### config.mk
export PLATFORM = ihp-sg13g2
export DESIGN_NAME = uart_tx
export DESIGN_NICKNAME = d
export VERILOG_FILES = /design/src/rtl/uart_pkg.sv /design/src/rtl/uart_tx_baud_tick_detect.sv /design/src/rtl/uart_tx.sv
export SDC_FILE = /design/constraint.sdc
export NUM_CORES = 1
export LEC_CHECK = 0
export BUFFER_PORTS_ARGS = -buffer_cell sg13g2_buf_4
export CAP_MARGIN = 20
export CELL_PAD_IN_SITES_DETAIL_PLACEMENT = 0
export CELL_PAD_IN_SITES_GLOBAL_PLACEMENT = 2
export CORE_AREA = 18 18 99 102
export DETAILED_ROUTE_END_ITERATION = 8
export DIE_AREA = 0 0 117 120
export PLACE_DENSITY_LB_ADDON = 0.1
export SYNTH_ARGS = -nofsm -noshare
export SYNTH_HDL_FRONTEND = slang
export SYNTH_SLANG_ARGS = --single-unit
### constraint.sdc
create_clock -name clk_100MHz -period 1.3 [get_ports clk_100MHz]
set_clock_uncertainty 0.2 [all_clocks]
set_input_delay 0.325 -clock clk_100MHz [delete_from_list [all_inputs] [get_ports clk_100MHz]]
set_output_delay 0.325 -clock clk_100MHz [all_outputs]
set_load 0.1 [all_outputs]
### src/rtl/uart_pkg.sv
// rtl/uart_pkg.sv - shared UART types and line-level constants
//
// Contents:
//   tx_state_t   transmitter FSM states (IDLE, START, DATA, PARITY, STOP)
//   UART_IDLE    line level while idle and during stop bits (mark)
//   UART_START   line level of the start bit (space)
package uart_pkg;

    typedef enum logic [2:0] {
        IDLE   = 3'd0,
        START  = 3'd1,
        DATA   = 3'd2,
        PARITY = 3'd3,
        STOP   = 3'd4
    } tx_state_t;

    localparam logic UART_IDLE  = 1'b1;
    localparam logic UART_START = 1'b0;

endpackage

### src/rtl/uart_tx_baud_tick_detect.sv
// rtl/uart_tx_baud_tick_detect.sv - rising-edge detector turning the baud square wave into a bit enable
//
// Ports:
//   clk_100MHz  in   system clock
//   rst         in   asynchronous active-high reset
//   s_clk       in   baud square wave, synchronous to clk_100MHz
//   tick        out  one-cycle pulse on each rising edge of s_clk
module baud_tick_detect (
    input  logic clk_100MHz,
    input  logic rst,
    input  logic s_clk,
    output logic tick
);

    logic s_clk_d;

    always_ff @(posedge clk_100MHz or posedge rst) begin
        if (rst) begin
            s_clk_d <= 1'b0;
        end else begin
            s_clk_d <= s_clk;
        end
    end

    // s_clk is only ever sampled as data; its rising edge becomes an enable.
    assign tick = s_clk & ~s_clk_d;

endmodule

### src/rtl/uart_tx.sv
// rtl/uart_tx.sv - UART transmitter: start, LSB-first data, optional parity, 1 or 2 stop bits
//
// Parameters:
//   DATA_BITS   data bits per frame (5..8)
//   PARITY_EN   1 inserts a parity bit after the data bits
//   PARITY_ODD  0 even parity, 1 odd parity
//   STOP_BITS   number of stop bits (1 or 2)
// Ports:
//   clk_100MHz  in   system clock
//   rst         in   asynchronous active-high reset
//   s_clk       in   baud square wave; each rising edge advances one bit
//   tx_start    in   send request, accepted only while idle
//   tx_data     in   frame payload, sampled on acceptance
//   tx          out  serial line, idle high
//   tx_busy     out  high from the cycle after acceptance until frame end
//   tx_done     out  one-cycle pulse at frame end
module uart_tx
    import uart_pkg::*;
#(
    parameter int DATA_BITS  = 8,
    parameter int PARITY_EN  = 0,
    parameter int PARITY_ODD = 0,
    parameter int STOP_BITS  = 1
) (
    input  logic                 clk_100MHz,
    input  logic                 rst,
    input  logic                 s_clk,
    input  logic                 tx_start,
    input  logic [DATA_BITS-1:0] tx_data,
    output logic                 tx,
    output logic                 tx_busy,
    output logic                 tx_done
);

    localparam int CNT_W = $clog2(DATA_BITS + 1);

    tx_state_t            state;
    logic [DATA_BITS-1:0] shift;
    logic [CNT_W-1:0]     bit_cnt;
    logic                 stop_cnt;
    logic                 parity;
    logic                 wait_tick;
    logic                 tick;

    baud_tick_detect u_tick (
        .clk_100MHz(clk_100MHz),
        .rst       (rst),
        .s_clk     (s_clk),
        .tick      (tick)
    );

    always_ff @(posedge clk_100MHz or posedge rst) begin
        if (rst) begin
            state     <= IDLE;
            shift     <= '0;
            bit_cnt   <= '0;
            stop_cnt  <= 1'b0;
            parity    <= 1'b0;
            wait_tick <= 1'b0;
            tx        <= UART_IDLE;
            tx_busy   <= 1'b0;
            tx_done   <= 1'b0;
        end else begin
            tx_done <= 1'b0;
            case (state)
                IDLE: begin
                    tx      <= UART_IDLE;
                    tx_busy <= 1'b0;
                    // A tick in the acceptance cycle is ignored: the start
                    // bit waits for the next tick so it is a full period.
                    if (tx_start) begin
                        shift     <= tx_data;
                        parity    <= (^tx_data) ^ (PARITY_ODD != 0);
                        wait_tick <= 1'b1;
                        tx_busy   <= 1'b1;
                        state     <= START;
                    end
                end
                START: begin
                    if (tick) begin
                        if (wait_tick) begin
                            tx        <= UART_START;
                            bit_cnt   <= '0;
                            wait_tick <= 1'b0;
                        end else begin
                            tx    <= shift[0];
                            state <= DATA;
                        end
                    end
                end
                DATA: begin
                    if (tick) begin
                        shift   <= shift >> 1;
                        bit_cnt <= bit_cnt + 1'b1;
                        if (bit_cnt == CNT_W'(DATA_BITS - 1)) begin
                            if (PARITY_EN != 0) begin
                                tx    <= parity;
                                state <= PARITY;
                            end else begin
                                tx       <= UART_IDLE;
                                stop_cnt <= 1'b0;
                                state    <= STOP;
                            end
                        end else begin
                            // Registered output: present the next bit now so
                            // it appears on the line right after this tick.
                            tx <= shift[1];
                        end
                    end
                end
                PARITY: begin
                    if (tick) begin
                        tx       <= UART_IDLE;
                        stop_cnt <= 1'b0;
                        state    <= STOP;
                    end
                end
                STOP: begin
                    if (tick) begin
                        if (stop_cnt == 1'(STOP_BITS - 1)) begin
                            tx_done <= 1'b1;
                            tx_busy <= 1'b0;
                            state   <= IDLE;
                        end else begin
                            stop_cnt <= 1'b1;
                        end
                    end
                end
                default: begin
                    tx    <= UART_IDLE;
                    state <= IDLE;
                end
            endcase
        end
    end

endmodule

==> results of run 1 <==
layer usage:
layer,vias to the layer above,share of wire [%]
Metal1,448,-
Metal2,357,53
Metal3,2,47
Metal4,0,0.19
Metal5,-,0
final cells by class:
| cell class | instances | area (sq um) | share of cell area (%) |
|---|---|---|---|
| Inverter | 10 | 54.43 | 2.419 |
| Timing Repair Buffer | 29 | 335.7 | 14.92 |
| Sequential cell | 20 | 979.8 | 43.55 |
| Clock buffer | 5 | 72.58 | 3.226 |
| Multi-Input combinational cell | 73 | 807.4 | 35.89 |
final timing paths:
check / startpoint / endpoint / slack, ns / cells after the start
worst max-delay path: state[1] / shift[5] / 0.10 / 5
worst min-delay path: s_clk / u_tick.s_clk_d / 0.03 / 1
worst max register to register: state[1] / shift[5] / 0.10 / 5
worst min register to register: tx / tx / 0.11 / 2
max in group asynchronous: rst / tx / 0.47 / 3
min in group asynchronous: rst / wait_tick / 0.36 / 3
worst max-delay path: cells and delay by family (launching register included):
kind,cells,cell delay (ns)
mux,2,0.30
flops,1,0.26
simple gates,2,0.18
buf+inv,1,0.14
flip-flops by register name, summed over array words and instances (netlist names):
| signal | cells |
|---|---|
| bit_cnt | 4 |
| shift | 8 |
| state | 3 |
| tx | 1 |
| tx_busy | 1 |
| tx_done | 1 |
| u_tick.s_clk_d | 1 |
| wait_tick | 1 |
report_power, final:
part           switching (mW)  total [mW]  internal [mW]
clock                   0.132       0.274          0.141
sequential              0.117        1.28           1.16
combinational           0.327       0.632          0.305
total                   0.576        2.18           1.61
stage by stage:
stage	util, %	power, mW
after floorplan	-	1.747
after global placement	33.99	1.930
after detailed placement	33.99	1.927
after CTS	35.12	2.206
after global routing	35.15	2.315
final	35.15	2.183
Yosys cell counts:
library cell	count	share of area, %
nor2_1	9	3.4
o21ai_1	10	4.8
and2_1	2	0.96
nor3_1	3	1.4
nor2b_1	4	1.9
a21oi_1	6	2.9
a22oi_1	3	1.7
nand2b_1	3	1.4
buf_2	1	0.48
mux2_1	15	14
nor4_1	3	1.7
a21oi_2	1	0.77
buf_4	3	2.3
inv_1	10	2.9
nor3_2	1	0.86
a21o_1	1	0.67
or4_1	1	0.77
dfrbpq_1	20	52
nand2_1	6	2.3
nand3_1	4	1.9
nor2b_2	1	0.67
cells by family after synthesis:
group / Yosys count / share of synthesized area, %
AO/OA/AOI/OAI: 21 / 10.82
buffers and inverters: 14 / 5.652
flip-flops: 20 / 51.73
multiplexers: 15 / 14.37
AND/OR/NAND/NOR: 37 / 17.43
==> impl_metrics.ini, run 1 <==
[status]
status = finished, final reports clean

[detailed_routing]
dr.pass1.iters = 3
wl_metal3_um = 1478
post_drt_via_cell_ratio = 5.891
drtIter0Drc = 39
drc_errors = 0
wl_per_cell_um = 22.99
drt-metal2-wl_um = 1665
drt-total-wl_um = 3150
antenna_left = 0
vias = 807
wl_metal4_um = 6

[global_routing]
grt-busiest-layer = Metal2
gr-usage-metal2_pct = 8.583
overflow = 0
grt_usage_pct = 3.440
grt_max_degree = 9
grt_pass1_wl_um = 5176
antenna_found_initial = 0
grtUsagemetal4_pct = 0
grt_pass1_vias = 905
metal3_usage_pct = 5.599

[placed_design]
placed_area_sq_um = 2175
placed_cells = 132
place.gp.congestion = 0.4608
hpwl_um = 2544
numPortBuffers = 14
place_ws_ns = 0.01392

[floorplanning]
initial_core_util_pct = 29.59
core_sq_um = 6401
pin_count = 15
nWellTaps = 0
dieWidth_um = 117
die_y_um = 120
rows = 21
die-area_sq_um = 14040

[layout]
layout_commonest_cell = dfrbpq_1
final_cell_mix = dfrbpq_1 (20), buf_4 (19), mux2_1 (15)
diodes = 0
fin_cells = 137
postLayoutCellArea_sq_um = 2250
drive_gt1_share_pct = 19.71
nFillCells = 431
nNetsFinal = 151
area_growth_pct = 18.77

[worst_setup_path]
crit_fanout = 7
path_common_cell = mux2_1
crit_arrival_ns = 1.07
crit_chain = nand2b_1 > nor2_1 > buf_2 > mux2_1 > mux2_1
cp-start-kind = flip-flop
max_stage_delay_ns = 0.26
crit_slowest_cell = dfrbpq_1
required_ns = 1.17
path_class = flip-flop to flip-flop
cp-end-kind = flip-flop

[cts]
cts_tree = done
path_clk_slew_ns = 0.04
cts_max_level = 2
clock_latency_ns = 0.19
cts_hold_buf = 0
numCtsBuffers = 5
cts.repair.resized = 0
cts-root-buf = buf_4
cts_max_path_buffers = 2
cts.sinks = 20
post-cts-setup-buffers = 0

[sta]
rsz0062_at_grt = no
slew_headroom_pct = 91.32
tightest_slew_ns = 0.2176
post-route-min-period_ns = 1.197
post-route-period-util_pct = 92.04
drv_fanout = 0
maxSlewViolCount = 0
hold_viol = 0
whs_ns = 0.02939
fin_tns_setup_ns = 0
timing.fmax_ghz = 0.8357
fin_ws_ns = 0.1034
finalSetupViolCount = 0

[logic_synthesis]
syn-instance-count = 107
avgSynthCellArea_sq_um = 17.70
synthesis.nets = 119
yosys_warnings = 1
netlist_area_sq_um = 1894
ys_seq_area_share_pct = 51.73
synth-seq-cells = 20
synthDistinctLibCells = 21

[hold_path]
holdCritPathClass = input pin to flip-flop

[pwr]
irDropWorstVdd_mv = 3.405
power_leakage_nw = 268.3
p_per_area_nw_per_um2 = 970.2

[run]
maxCapViolCount = 0
No activity file was read; power rests on OpenSTA's default activity.
==> run 2, diff against run 1 <==
--- a/config.mk
+++ b/config.mk
@@ -13,6 +13,8 @@
 export DETAILED_ROUTE_END_ITERATION = 8
 export DIE_AREA = 0 0 117 120
 export PLACE_DENSITY_LB_ADDON = 0.1
+export REMOVE_ABC_BUFFERS = 1
 export SYNTH_ARGS = -nofsm -noshare
 export SYNTH_HDL_FRONTEND = slang
+export SYNTH_HIERARCHICAL = 1
 export SYNTH_SLANG_ARGS = --single-unit
==> run 2 against run 1 <==
Against the previous run:
- worst hold slack got worse by 0.0024 ns
- non-clock buffer count decreased by 1
- sequential share of layout area increased by 0.58 points
- critical path type unchanged
- flip-flop and latch count unchanged
- critical path depth unchanged
- combinational power increased by 8.4%
- register-to-register slack improved by 0.03 ns
- largest power group unchanged
- first-iteration DRC count unchanged
==> impl_metrics.ini, run 2 <==
[placed_design]
numPortBuffers = 14
placed_area_sq_um = 2150
place_ws_ns = -0.04645
placed_cells = 128
hpwl_um = 2555
place.gp.congestion = 0.4524

[layout]
reg_top3 = shift x8, bit_cnt x4, state x3
top_register = shift
area_growth_pct = 16.65
layout_commonest_cell = buf_4
final_cell_mix = buf_4 (20), dfrbpq_1 (19), mux2_1 (14)
diodes = 0
largest_register_ffs = 8
seqCellArea_sq_um = 981.6
nNetsFinal = 147
multi_input_comb_area_sq_um = 803.8
post-route-util_pct = 34.75
drive_gt1_share_pct = 21.05
nFillCells = 436
postLayoutCellArea_sq_um = 2224
fin_cells = 133

[detailed_routing]
wl_per_cell_um = 24.11
drtIter0Drc = 39
post_drt_via_cell_ratio = 5.639
dr.pass1.iters = 3
vias = 750
drc_errors = 0
drt-total-wl_um = 3207
antenna_left = 0

[sta]
finalSetupViolCount = 0
fin_tns_setup_ns = 0
drv_fanout = 0
post-route-min-period_ns = 1.167
hold_viol = 0
tightest_slew_ns = 0.2086
post-route-period-util_pct = 89.77
slew_headroom_pct = 91.68
whs_ns = 0.02700
timing.fmax_ghz = 0.8569
fin_ws_ns = 0.1330
maxSlewViolCount = 0
rsz0062_at_grt = no

[logic_synthesis]
synth_common_cells = dfrbpq_1 (20), mux2_1 (14), inv_1 (9), nand2_1 (9), o21ai_1 (9)
ys.flop_type = dfrbpq_1
yosysTopAreaCell = dfrbpq_1
netlist_area_sq_um = 1907
syn-instance-count = 103
synthDistinctLibCells = 22
yosys_warnings = 4
netlist_top_cells_area = dfrbpq_1 (51%), mux2_1 (13%), o21ai_1 (4.3%)
ys_seq_area_share_pct = 51.38
synth-seq-cells = 20
synth_most_common_cell = dfrbpq_1
synth_top_area_share_pct = 51.38
avgSynthCellArea_sq_um = 18.51

[floorplanning]
dieWidth_um = 117
initial_core_util_pct = 29.79
die_y_um = 120
core_sq_um = 6401
pin_count = 15
nWellTaps = 0
rows = 21
die-area_sq_um = 14040

[worst_setup_path]
cp-start-kind = flip-flop
cp-end-kind = flip-flop
crit_arrival_ns = 1.04
required_ns = 1.17
path_class = flip-flop to flip-flop
crit_fanout = 7

[cts]
numCtsBuffers = 5
cts.sinks = 20
cts_max_path_buffers = 2
clock_latency_ns = 0.19
cts_max_level = 2
cts_tree = done
cts-root-buf = buf_4
cts_hold_buf = 0
path_clk_slew_ns = 0.04

[pwr]
power_leakage_nw = 267.5
power_mw = 2.211
irDropWorstVdd_mv = 6.646
p_per_area_nw_per_um2 = 993.8

[global_routing]
antenna_found_initial = 0
grt_usage_pct = 3.492
grt_pass1_vias = 842
overflow = 0
grt_max_degree = 9
grt_pass1_wl_um = 5364

[hold_path]
holdCritPathClass = input pin to flip-flop

[status]
status = finished, final reports clean

[run]
maxCapViolCount = 0
run 2: what timing repair did:
action                                  4_1_cts  5_1_grt
gates resized for setup                       0        1
setup buffers                                 0        0
endpoints found under the setup margin        0        2
run 2: report_power, final:
part	switching, mW	internal [mW]
registers	0.102	1.15
clock network	0.136	0.141
logic	0.339	0.346
total	0.577	1.63
run 2: path summary, 6_finish.rpt:
check                         start              to  slack [ns]  cells after the start
setup / recovery           state[1]        shift[4]        0.13                      5
hold / removal                s_clk  u_tick/s_clk_d        0.03                      1
setup reg to reg           state[1]        shift[4]        0.13                      5
hold reg to reg            shift[7]        shift[7]        0.09                      2
max in group asynchronous       rst        shift[2]        0.40                      3
min in group asynchronous       rst  u_tick/s_clk_d        0.13                      2
run 2: critical path, stage by stage (launching register included):
cell and delay (ns):
dfrbpq_2 0.23, nand2b_2 0.10, nor2_2 0.07, buf_1 0.15, mux2_1 0.19, mux2_1 0.11
run 2: cells by family (layout without fill, tap and decap cells):
| logic type | after synthesis | after routing | share of synthesized area, % |
|---|---|---|---|
| muxes | 15 | 15 | 14.37 |
| DFF | 20 | 20 | 51.38 |
| and+or+nand+nor | 36 | 36 | 16.75 |
| AOI/OAI and AO/OA | 20 | 20 | 11.03 |
| buffers and inverters | 12 | 42 | 6.470 |
run 2: area by class of cell:
type / instances / area share (%)
Clock buffer: 5 / 3.263
Sequential cell: 20 / 44.13
Multi-Input combinational cell: 71 / 36.13
Timing Repair Buffer: 28 / 14.27
Inverter: 9 / 2.202
run 2: metal layers:
layer	up-vias	routed length, um	track usage, %
Metal5	-	0	0
Metal4	0	1	0
Metal3	2	1407	5.347
Metal2	314	1798	9.177
Metal1	434	-	-
==> run 3, diff against run 2 <==
--- a/config.mk
+++ b/config.mk
@@ -5,6 +5,7 @@
 export SDC_FILE = /design/constraint.sdc
 export NUM_CORES = 1
 export LEC_CHECK = 0
+export ABC_AREA = 1
 export BUFFER_PORTS_ARGS = -buffer_cell sg13g2_buf_4
 export CAP_MARGIN = 20
 export CELL_PAD_IN_SITES_DETAIL_PLACEMENT = 0
==> run 3 against run 2 <==
Against the previous run:
- core utilization up 1.5 points
- critical path depth up 1
- sequential power up 5%
- fmax down 3.5%
- worst hold slack about the same
- final area up 4.4%
- cell count up 26%
- highest routed layer unchanged
==> impl_metrics.ini, run 3 <==
[status]
status = finished, final reports clean

[pwr]
irDropWorstVdd_mv = 5.666
power_mw = 2.506
power_leakage_nw = 262.7
p_per_area_nw_per_um2 = 1079

[detailed_routing]
wl_per_cell_um = 20.07
drc_errors = 0
drt-total-wl_um = 3371
dr.pass1.iters = 3
drtIter0Drc = 33
antenna_left = 0
vias = 914
post_drt_via_cell_ratio = 5.440

[cts]
cts_max_path_buffers = 2
numCtsBuffers = 5
cts-root-buf = buf_4
cts.sinks = 20
cts_hold_buf = 0
clock_latency_ns = 0.19
cts_tree = done
cts_max_level = 2
path_clk_slew_ns = 0.04

[logic_synthesis]
netlist_area_sq_um = 1882
synth_top_area_share_pct = 52.07
synth-seq-cells = 20
yosys_warnings = 4
synth_common_cells = nand2_1 (26), dfrbpq_1 (20), nor2_1 (17)
syn-instance-count = 129
ys_seq_area_share_pct = 52.07
synthDistinctLibCells = 17
yosysTopAreaCell = dfrbpq_1
avgSynthCellArea_sq_um = 14.59
netlist_top_cells_area = dfrbpq_1 (52%), nand2_1 (10%), nor2_1 (6.6%)
synth_most_common_cell = nand2_1
ys.flop_type = dfrbpq_1

[layout]
drive_gt1_share_pct = 21.43
reg_top3 = shift x8, bit_cnt x4, state x3
area_growth_pct = 23.43
postLayoutCellArea_sq_um = 2322
largest_register_ffs = 8
diodes = 0
nNetsFinal = 182
post-route-util_pct = 36.28
layout_commonest_cell = nand2_1
nFillCells = 436
final_cell_mix = nand2_1 (26), buf_4 (21), dfrbpq_1 (17)
top_register = shift

[sta]
maxSlewViolCount = 0
tightest_slew_ns = 0.2297
slew_headroom_pct = 90.84
post-route-min-period_ns = 1.210
timing.fmax_ghz = 0.8267
finalSetupViolCount = 0
drv_fanout = 0
hold_viol = 0
post-route-period-util_pct = 93.05
rsz0062_at_grt = yes

[hold_path]
hold_path_end = u_tick/s_clk_d
hold_depth = 1
holdCritPathClass = input pin to flip-flop
min_from = s_clk

[worst_setup_path]
path_buf_inv = 2
required_ns = 1.17
crit_chain = nor3_2 > inv_2 > o21ai_1 > buf_4 > nor2_1 > a21oi_1
max_stage_delay_ns = 0.22
crit_fanout = 8
crit_arrival_ns = 1.08
crit_family = buffers and inverters
path_class = flip-flop to flip-flop
ff2ff_path_depth = 6
cp-end-kind = flip-flop
crit_slowest_cell = dfrbpq_2
rrSetupSlack_ns = 0.09
r2r-end = shift[4]
crit-reg2reg-launch = state[0]
cp-start-kind = flip-flop

[global_routing]
grt_pass1_vias = 970
grt_pass1_wl_um = 5637
grt_usage_pct = 3.749
grt_max_degree = 9
overflow = 0
antenna_found_initial = 0

[floorplanning]
die-area_sq_um = 14040
dieWidth_um = 117
pin_count = 15
core_sq_um = 6401
nWellTaps = 0
die_y_um = 120
rows = 21
initial_core_util_pct = 29.39

[placed_design]
place.gp.congestion = 0.4701
numPortBuffers = 14
placed_area_sq_um = 2179
hpwl_um = 2622

[run]
maxCapViolCount = 0
==> run 3: cell types whose count changed after synthesis, moves of 5 or more <==
cell	delta
a21o_1	-5
a21oi_1	+10
mux2_1	-14
nand2_1	+17
nand3_1	+5
nor2_1	+14
==> run 3: logic make-up (layout without fill, tap and decap cells) <==
| logic type | after synthesis | in the layout | synth area share (%) |
|---|---|---|---|
| flops | 20 | 20 | 52.07 |
| simple gates | 67 | 67 | 28.64 |
| buf+inv | 17 | 56 | 7.136 |
| compound gates | 25 | 25 | 12.15 |
==> run 3: final cells by class <==
type                       count  area, sq um  share of cell area (%)
clock buffer                   5        72.58                   3.125
timing repair buffer          37        408.2                   17.58
inverter                      14        81.65                   3.516
sequential                    20        985.2                   42.42
multi-input combinational     92        774.7                   33.36
==> run 3: worst max-delay path by stage <==
| stage | to | startpoint | cells after the start |
|---|---|---|---|
| final | shift[4] | state[0] | 6 |
| after global routing | shift[6] | state[1] | 7 |
| after CTS | shift[5] | state[1] | 7 |
| after detailed placement | shift[6] | s_clk | 8 |
| after global placement | shift[4] | s_clk | 8 |
| after floorplan | shift[0] | state[1] | 6 |
==> run 3: stage by stage <==
stage | TNS, ns | setup slack (ns) | std cells | hold WS [ns]
6_report | 0 | 0.09037 | 168 | 0.02732
5_1_grt | -0.06209 | -0.02220 | 168 | 0.006926
4_1_cts | 0 | 0.009051 | 163 | 0.01977
3_5_place_dp | -0.07236 | -0.02625 | 157 | 0.09113
3_3_place_gp | -0.07478 | -0.02992 | 157 | 0.08175
2_1_floorplan | -2.216 | -0.2835 | 126 | 0.07138
==> run 3: routing by layer <==
layer   routed length, um  global-route usage (%)  share of wire (%)  vias to the layer above
Metal5                  0                       0                  0                        -
Metal2               1739                   9.351                 52                      397
Metal3               1589                   6.103                 47                        6
Metal1                  -                       -                  -                      511
Metal4                 42                       0                1.2                        0
==> run 3: power breakdown <==
group	switching [mW]	total [mW]	internal, mW
clock network	0.138	0.279	0.141
logic	0.517	0.912	0.395
registers	0.108	1.31	1.21
==> run 3: what timing repair did <==
item                                    CTS  global route
pin swaps                                 2             3
gates resized for setup                   1             6
endpoints found under the setup margin    3            10
setup buffers                             1             5
